File: src/rtl/core_inst_queue.sv
// core_inst_queue: decode->issue instruction queue. Compacts sparse write lanes in order and issues a variable count per cycle.
// Optional same-cycle bypass through an empty queue: define CORE_INST_QUEUE_BYPASS_EN.
`timescale 1ns/1ps

module core_inst_queue #(
    parameter int DATA_WIDTH = 32,
    parameter int DEPTH      = 8,
    parameter int WRITE_PORT = 2,
    parameter int READ_PORT  = 2
) (
    input  logic                                clk,
    input  logic                                rst,
    input  logic                                flush_i,
    input  logic [WRITE_PORT-1:0]               write_valid_i,
    input  logic [WRITE_PORT*DATA_WIDTH-1:0]    write_data_i,
    output logic                                write_ready_o,
    output logic [READ_PORT-1:0]                read_valid_o,
    output logic [READ_PORT*DATA_WIDTH-1:0]     read_data_o,
    input  logic [$clog2(READ_PORT+1)-1:0]      read_num_i,
    output logic [$clog2(DEPTH+1)-1:0]          count_o
);

    localparam int PTR_W = $clog2(DEPTH);
    localparam int CNT_W = $clog2(DEPTH + 1);
`ifdef CORE_INST_QUEUE_BYPASS_EN
    localparam int COMP_N = (WRITE_PORT > READ_PORT) ? WRITE_PORT : READ_PORT;
`else
    localparam int COMP_N = WRITE_PORT;
`endif

    generate
        if ((DEPTH & (DEPTH - 1)) != 0 || DEPTH < WRITE_PORT + READ_PORT) begin : g_bad_depth
            $error("core_inst_queue: DEPTH must be a power of 2 and >= WRITE_PORT + READ_PORT");
        end
        if (WRITE_PORT < 1 || WRITE_PORT > 4 || READ_PORT < 1 || READ_PORT > 4) begin : g_bad_ports
            $error("core_inst_queue: WRITE_PORT and READ_PORT must be in 1..4");
        end
    endgenerate

    logic [DATA_WIDTH-1:0] ram [DEPTH];
    logic [PTR_W-1:0]      head, tail, head_next, tail_next;
    logic [CNT_W-1:0]      count, count_next;
    logic [CNT_W-1:0]      push_cnt, pop_cnt, avail;
    logic [DATA_WIDTH-1:0] comp_data [COMP_N];
    logic [WRITE_PORT-1:0] wr_en;
    logic [PTR_W-1:0]      wr_addr [WRITE_PORT];
    logic                  accept;
`ifdef CORE_INST_QUEUE_BYPASS_EN
    logic                  bypass;
`endif

    // Ready is judged from registered occupancy only; a same-cycle pop does not earn credit.
    assign write_ready_o = (count <= CNT_W'(DEPTH - WRITE_PORT));
    assign accept        = write_ready_o && !flush_i;
    assign count_o       = count;

    // NOTE: push_cnt is a running sum updated with blocking assignments, so each lane sees the count of lower lanes.
    always_comb begin
        push_cnt = '0;
        for (int j = 0; j < COMP_N; j++) begin
            comp_data[j] = '0;
        end
        for (int k = 0; k < WRITE_PORT; k++) begin
            if (accept && write_valid_i[k]) begin
                for (int j = 0; j < WRITE_PORT; j++) begin
                    if (CNT_W'(j) == push_cnt) begin
                        comp_data[j] = write_data_i[k*DATA_WIDTH +: DATA_WIDTH];
                    end
                end
                push_cnt = push_cnt + 1'b1;
            end
        end
    end

    always_comb begin
        avail = count;
`ifdef CORE_INST_QUEUE_BYPASS_EN
        bypass = (count == '0) && !flush_i;
        if (bypass) begin
            avail = push_cnt;
        end
`endif
        pop_cnt = CNT_W'(read_num_i);
        if (pop_cnt > avail) begin
            pop_cnt = avail;
        end
        if (pop_cnt > CNT_W'(READ_PORT)) begin
            pop_cnt = CNT_W'(READ_PORT);
        end
        if (flush_i) begin
            pop_cnt = '0;
        end
    end

    always_comb begin
        for (int j = 0; j < WRITE_PORT; j++) begin
            wr_en[j]   = (CNT_W'(j) < push_cnt);
            wr_addr[j] = tail + PTR_W'(j);
`ifdef CORE_INST_QUEUE_BYPASS_EN
            // Entries issued straight from the write lanes never land in the RAM.
            if (bypass) begin
                wr_en[j]   = (CNT_W'(j) < push_cnt) && (CNT_W'(j) >= pop_cnt);
                wr_addr[j] = tail + PTR_W'(j) - PTR_W'(pop_cnt);
            end
`endif
        end
    end

    always_comb begin
        head_next  = head + PTR_W'(pop_cnt);
        tail_next  = tail + PTR_W'(push_cnt);
        count_next = count + push_cnt - pop_cnt;
`ifdef CORE_INST_QUEUE_BYPASS_EN
        if (bypass) begin
            head_next = head;
            tail_next = tail + PTR_W'(push_cnt - pop_cnt);
        end
`endif
        if (flush_i) begin
            head_next  = '0;
            tail_next  = '0;
            count_next = '0;
        end
    end

    // NOTE: sequential state uses non-blocking assignments so every register samples pre-edge values.
    always_ff @(posedge clk or posedge rst) begin
        if (rst) begin
            head  <= '0;
            tail  <= '0;
            count <= '0;
        end else begin
            head  <= head_next;
            tail  <= tail_next;
            count <= count_next;
        end
    end

    // NOTE: the entry RAM is deliberately not reset; read_valid_o masks stale contents.
    always_ff @(posedge clk) begin
        for (int j = 0; j < WRITE_PORT; j++) begin
            if (wr_en[j]) begin
                ram[wr_addr[j]] <= comp_data[j];
            end
        end
    end

    always_comb begin
        read_data_o  = '0;
        read_valid_o = '0;
        for (int i = 0; i < READ_PORT; i++) begin
            read_data_o[i*DATA_WIDTH +: DATA_WIDTH] = ram[head + PTR_W'(i)];
            read_valid_o[i]                         = (count > CNT_W'(i));
`ifdef CORE_INST_QUEUE_BYPASS_EN
            if (bypass) begin
                read_data_o[i*DATA_WIDTH +: DATA_WIDTH] = comp_data[i];
                read_valid_o[i]                         = (push_cnt > CNT_W'(i));
            end
`endif
        end
    end

endmodule

File: config.mk
export PLATFORM = ihp-sg13g2
export DESIGN_NAME = core_inst_queue
export DESIGN_NICKNAME = d
export VERILOG_FILES = /design/src/rtl/core_inst_queue.sv
export SDC_FILE = /design/constraint.sdc
export NUM_CORES = 1
export LEC_CHECK = 0
export BUFFER_PORTS_ARGS = -buffer_cell sg13g2_buf_2
export CORE_UTILIZATION = 50
export CTS_BUF_LIST = sg13g2_buf_8
export DETAILED_ROUTE_END_ITERATION = 10
export HOLD_SLACK_MARGIN = 0.05
export PLACE_DENSITY = 0.71
export SLEW_MARGIN = 20
export SYNTH_ARGS = -nofsm -noshare
export SYNTH_HDL_FRONTEND = slang
export SYNTH_SLANG_ARGS = --single-unit
File: constraint.sdc
create_clock -name clk -period 3.15 [get_ports clk]
set_input_delay 0.315 -clock clk [delete_from_list [all_inputs] [get_ports clk]]
set_output_delay 0.315 -clock clk [all_outputs]
set_load 0.05 [all_outputs]
==> metrics, run 1 <==
vias ~14k; Worst-path clk slew around 30 ps; Internal Power 9.06 mW; max incr delay on CP approximately 330 ps; cts bufs inserted 43; synthesized area per cell 16.6 sq um; Setup CP Type reg -> out; nets@finish approximately 2.3k; ys flop type dfrbpq_1; total track usage between 10% and 20%; Diodes inserted 0; Worst path slowest cell buf_1; 1st-iter DRT viols between 1k and 1.5k; I/O pin cnt 142; Pre-antenna DRT Iters 5; switch share between 30% and 40%; PwrDens 390 nW/um^2; Via density approximately 6.5; slew margin rel. between 70% and 80%; Die H around 280 um; register area share after synthesis between 40% and 50%; DP Worst Slack 801 ps; Starting Density between 50 and 60%; max cap viols 0; Critical Path Fanout Max 8; CP top delay family buffers and inverters; Skew-Pair Late Insertion Delay 300 ps; global route overflow 0; Area Growth Syn to Fin 12.0%; CTS tree done; site row count 64; worst setup margin roughly 740 ps; Tapcells 0; status complete, no violations; Final Hold Fails 0; top sig layer Metal5; core area just under 60000 sq um; min Tclk post-route around 2400 ps; Worst path most repeated cell buf_1; Metal2 wire length around 36 mm; Metal4 Wirelength ~4.3 mm; Residual DRC 0; cell area after synthesis 29600 sq um; Metal3 WL 32.9 mm; quantity of I/O buffers inserted on ports approximately 140; Die ar. around 77000 sq um; setup bufs post-CTS 0; crit path DAT between 2000 and 2500 ps; clock skew about 16 ps; Comb pwr share 35.5%; TNS Setup 0 ps; fin crit share between 70% and 80%; CTS Sinks 266; VDD IR max between 0.02 and 0.025 V; remaining antenna violation count 0; Worst Tran Pin Value between 500 and 600 ps; Worst setup EP type primary output; WL/cell between 30 and 40 um; fraction of layout cells with a size suffix above 1 under 10%; CTS hold repair buffers 0; Seq pwr share 48.6%; fill count roughly 3.2k; CTS root buffer buf_8; CP Cell Sequence inv_1, buf_1, buf_1, a22oi_1, o21ai_1, mux2_1, buf_2; largest net degree at the start of global routing 9; Fmax about 410 MHz; NetSw just under 4 mW; Worst R2R Setup Slack just over 900 ps; max-fanout violation count 0; Worst EP required roughly 2800 ps; clock share of power around 16%; Max Transition Viols Final 0; Final GP Congestion roughly 0.49; total wire length between 70 and 80 mm; vias in the first global route between 10k and 15k; number of synthesized register bits around 270; clock buffer depth 3; CP Launch Type flop; Unique masters post-synth 33; H-tree levels 3; RSZ-0062 raised after global routing false; first-pass GRT wire length between 100 and 150 mm; initial antenna violation count 0; Hold Crit Class in -> reg; Synth warnings 1; Post-CTS Resized 0; Lkg Pwr 1760 nW; Buf/Inv on CP 4; die width ~280 um; Detailed Place HPWL 55.1 mm; Cells after Synth around 1.8k; final setup violation count 0
## layer usage
layer / up-vias / track usage, %
Metal4: 25 / 0.379
Metal1: 7053 / -
Metal5: - / 0
Metal2: 6687 / 29.9
Metal3: 610 / 19.7
## final cells by class
class	count	area, sq um	area share, %
multi-input cells	1244	14000	42.3
flip-flops and latches	266	13000	39.3
repair buffers	361	2880	8.70
tie cells	256	1860	5.60
clock buffers	49	1160	3.48
inverters	37	201	0.607
clock inverters	1	18.1	0.0547
## worst paths after layout
path | start | to | cells after the start
max | head[2] | read_data_o[47] | 7
min | flush_i | head[0] | 2
max reg2reg | count_o[3] | ram[1][9] | 8
min reg2reg | ram[1][27] | ram[1][27] | 2
max in group asynchronous | rst | tail[2] | 3
min in group asynchronous | rst | count_o[3] | 2
## registers in the layout (all words and copies together) (netlist names)
| signal | flops |
|---|---|
| ram | 256 |
| count_o | 4 |
| head | 3 |
| tail | 3 |
## stage by stage
| step | area (sq um) | power (mW) | util [%] | hold WS (ps) | cells |
|---|---|---|---|---|---|
| 3_3_place_gp | 32000 | 10.8 | 54.5 | 274 | 2164 |
| 4_1_cts | 33200 | 12.9 | 56.5 | 176 | 2214 |
| 3_5_place_dp | 32000 | 10.9 | 54.5 | 278 | 2164 |
| 6_report | 33200 | 12.9 | 56.5 | 206 | 2214 |
| 2_1_floorplan | 31500 | 9.78 | - | 264 | 2037 |
| 5_1_grt | 33200 | 13.4 | 56.5 | 174 | 2214 |
## cell families after synthesis
family                 Yosys count  share of synthesized area [%]
AO/OA/AOI/OAI                  353                           12.5
XOR/XNOR                        10                          0.490
buffers and inverters          271                           8.60
flip-flops                     266                           44.0
multiplexers                   225                           17.7
other                            1                         0.0245
AND/OR/NAND/NOR                656                           16.7
## worst register-to-register path: stages (launching register included)
cell      delay (ps)
dfrbpq_1         260
nor3_2           250
nand3b_1         240
nor3_1           420
nor2_1           230
buf_1            240
buf_1            260
nand2_1          100
nand2_1           80
## cell usage after synthesis, types with 8 or more instances
cell type  number  share of area, %
nand3_1         8              0.25
inv_1          37              0.68
mux4_1         58               7.5
nor2_1         30              0.74
nand2_1       568                14
a21oi_1        21              0.64
nand2b_1        8              0.25
nor2b_1        16              0.49
a22oi_1       269               9.9
dfrbpq_1      266                44
o21ai_1        61               1.9
mux2_1        167                10
buf_2          82               2.5
buf_4          43               2.1
buf_1          99               2.4
buf_8           9              0.72
## cells in the final DEF (no fill, tap or decap)
master	n
buf_1	215
or2_1	3
nand2_1	568
and2_1	2
buf_8	49
a21oi_1	21
mux4_1	58
a221oi_1	2
xnor2_1	6
o21ai_1	61
and3_1	2
nor2b_1	16
or3_1	1
nor4_1	1
nand4_1	2
nor2b_2	1
inv_8	1
buf_2	146
a22oi_1	269
mux2_1	167
nand3_1	8
dfrbpq_1	266
nor3_2	4
inv_1	37
nand3b_1	4
xor2_1	4
nand2_2	1
nand2b_1	8
nor2_2	1
tiehi	256
nor2_1	30
nor3_1	4
## power groups by stage
stage | sequential (mW) | clock (mW) | combinational [mW]
6_report | 6.29 | 2.07 | 4.59
5_1_grt | 6.36 | 2.19 | 4.90
4_1_cts | 6.28 | 2.06 | 4.58
3_5_place_dp | 6.33 | 0 | 4.56
3_3_place_gp | 6.29 | 0 | 4.50
2_1_floorplan | 6.19 | 0 | 3.59
No activity file was read; power rests on OpenSTA's default activity.
==> run 2, diff against run 1 <==
Settings changed: ABC_AREA set to 1.
Clock period 3.15 ns to 2.35 ns, I/O delays scaled along.
==> run 2 against run 1 <==
Effect of this change: wire length grew 15%; die area is 6.8% lower; clock-buffer cell count unchanged; non-clock buffer count is 41 higher; global-route usage is 2.6 points higher; final cell count rose by 6.6%; design area fell by 3.5%; combinational power rose by 37%.
==> metrics, run 2 <==
Cells after Synth 1845 (+3.5%); global route overflow 0 (unchanged); top sig layer Metal5; quantity of I/O buffers inserted on ports 141 (unchanged); Final Hold Fails 0 (unchanged); Crit Reg-Reg Endpoint ram[7][30]; largest family of logic cells by synthesized area compound AO/OA/AOI/OAI gates; Residual DRC 0 (unchanged); RSZ-0062 raised after global routing false; total wire length 84.3 mm (+15%); mux share of post-synthesis cell area 0% (-18 points); Fmax about 450 MHz; WL/cell 35.7 um (+8.0%); clock buffer depth 3 (unchanged); Setup crit start head[2]; Hold Crit Class in -> reg; Skew-Pair Late Insertion Delay 290 ps (about the same); TNS Setup 0 ps (unchanged); PwrDens 571 nW/um^2 (+46%); most common cell in the synthesized netlist a22oi_1; Starting Density 50.8% (+0.40 points); Metal2 wire length 35.8 mm (-0.27%); Die H 269 um (-3.4%); simple-gate share of the synthesized area 8.45% (-8.2 points); cts bufs inserted 43 (unchanged); DP Worst Slack 392 ps (-409 ps); Via density 7.08 (+9.1%); I/O pin cnt 142 (unchanged); status complete, no violations; Layout Utilization 59.5% (+3.1 points); Unique masters post-synth 29 (-12%); total chip power 18.3 mW (+41%); CP Launch Type flop; vias 16.7k (+16%); multi-input combinational cell area 11200 sq um (-20%); Metal3 WL 39.6 mm (+21%); Final GP Congestion 0.544 (+10%); Register Area 13000 sq um (unchanged); largest net degree at the start of global routing 9 (unchanged); synthesized area per cell 14.8 sq um (-11%); Worst Hold Depth 2 (unchanged); fraction of layout cells with a size suffix above 1 10.3% (+1.1 points); max-fanout violation count 0 (unchanged); Synth top cells by count a22oi_1, o21ai_1, dfrbpq_1; complex-gate fraction of the synthesized area 32.2% (+20 points); H-tree levels 3 (unchanged); Synth warnings 1 (unchanged); first-pass GRT wire length 123 mm (+13%); ys flop type dfrbpq_1; Worst setup EP type primary output; post-layout instance area 32000 sq um (-3.5%); initial antenna violation count 0 (unchanged); worst setup margin 149 ps (-587 ps); most area-consuming cells after synthesis dfrbpq_1, a22oi_1, o21ai_1; VDD IR max 0.00942 V (-59%); vias in the first global route 15.9k (+11%); number of synthesized register bits 266 (unchanged); setup bufs post-CTS 0 (unchanged); Worst R2R Setup Slack 410 ps (-520 ps); Critical Path Fanout Max 8 (unchanged); Worst-path clk slew 30 ps (about the same); Lkg Pwr 1500 nW (-15%); cell area after synthesis 27300 sq um (-7.7%); Worst Setup EP read_data_o[32]; most common cell after layout, fill and taps aside a22oi_1; total track usage 14.9% (+2.6 points); core area 53800 sq um (-8.5%); Tapcells 0 (unchanged); Worst EP required 2120 ps (-710 ps); Diodes inserted 0 (unchanged); CTS Sinks 266 (unchanged); nets@finish 2425 (+6.4%); CTS root buffer buf_8; max cap viols 0 (unchanged); slew margin rel. 82.8% (+4.6 points); cell taking the most area after synthesis dfrbpq_1; Detailed Place HPWL 63.6 mm (+15%); Max Transition Viols Final 0 (unchanged); site row count 61 (-4.7%); final setup violation count 0 (unchanged); Setup CP Type reg -> out; Pre-antenna DRT Iters 5 (unchanged); 1st-iter DRT viols 1805 (+70%); Worst Tran Pin Value 432 ps (-116 ps); max reg flops 256 (unchanged); register area share after synthesis 47.7% (+3.7 points); XOR/XNOR Fraction of Synth Area 0.213% (-0.28 points); clock skew 13.7 ps (-2.40 ps); Reg-to-Reg Start count_o[3]; min Tclk post-route approximately 2200 ps; Area Growth Syn to Fin 17.2%; Placed Area 30800 sq um (-3.6%); CTS hold repair buffers 0 (unchanged); fin crit share a little over nine tenths; Metal4 Wirelength 8.34 mm (+95%); die width 269 um (-3.4%); Die ar. 72200 sq um (-6.8%); Reg2Reg Depth 9 (+1); crit path DAT 1970 ps (-130 ps); remaining antenna violation count 0 (unchanged); fill count 2962 (-8.6%); post-synth top area share 47.7% (+3.7 points); CTS tree done; most frequent cells in the layout a22oi_1, o21ai_1, dfrbpq_1
==> run 2: cell types whose count changed after synthesis, moves of 56 or more <==
cell / change
nor2_1: +71
mux2_1: -167
buf_2: -56
a22oi_1: +157
mux4_1: -58
a221oi_1: +71
nand2_1: -490
o21ai_1: +212
inv_1: +213
==> run 2: cell type report <==
type	instances	area share (%)
sequential	266	40.7
multi-input combinational	1121	34.9
timing repair buffer	402	10.3
tie	256	5.80
inverter	264	4.68
clock buffer	49	3.61
clock inverter	2	0.0510
==> run 2: worst min path at each step <==
| stage | from | to | slack, ps |
|---|---|---|---|
| after floorplan | ram[7][12] | ram[7][12] | 290 |
| after global placement | ram[6][29] | ram[6][29] | 300 |
| after CTS | flush_i | head[0] | 150 |
| after detailed placement | ram[7][27] | ram[7][27] | 300 |
| after global routing | flush_i | head[0] | 140 |
| final | flush_i | head[0] | 170 |
==> run 2: cell families after synthesis <==
| kind of cell | after synthesis |
|---|---|
| simple gates | 278 |
| buf+inv | 457 |
| other cells | 1 |
| compound gates | 839 |
| flops | 266 |
| xor+xnor | 4 |
==> run 2: layer usage <==
layer	up-vias	global-route usage [%]
Metal5	-	0.0476
Metal4	79	1.56
Metal3	1254	25.1
Metal2	7721	33.7
Metal1	7658	-
==> run 2: stage by stage <==
step,hold WS (ps),std cells
3_3_place_gp,303,2309
2_1_floorplan,287,2100
4_1_cts,154,2360
5_1_grt,143,2360
3_5_place_dp,305,2309
6_report,173,2360
==> run 2: critical path, cell delays in order (launching register included) <==
cell and delay (ps):
dfrbpq_1 260, inv_1 220, nor2_1 80, nor2_1 100, buf_1 260, buf_1 290, and3_1 180, a21oi_1 80
buf_2 200
==> run 2: what timing repair did <==
item,CTS,global route
setup endpoints to repair,0,8
hold endpoints to repair,0,0
gates resized for setup,0,3
==> run 2: power breakdown <==
part           switching [mW]  internal (mW)
Clock                    1.24           1.54
Sequential              0.893           8.33
Combinational            4.25           2.04
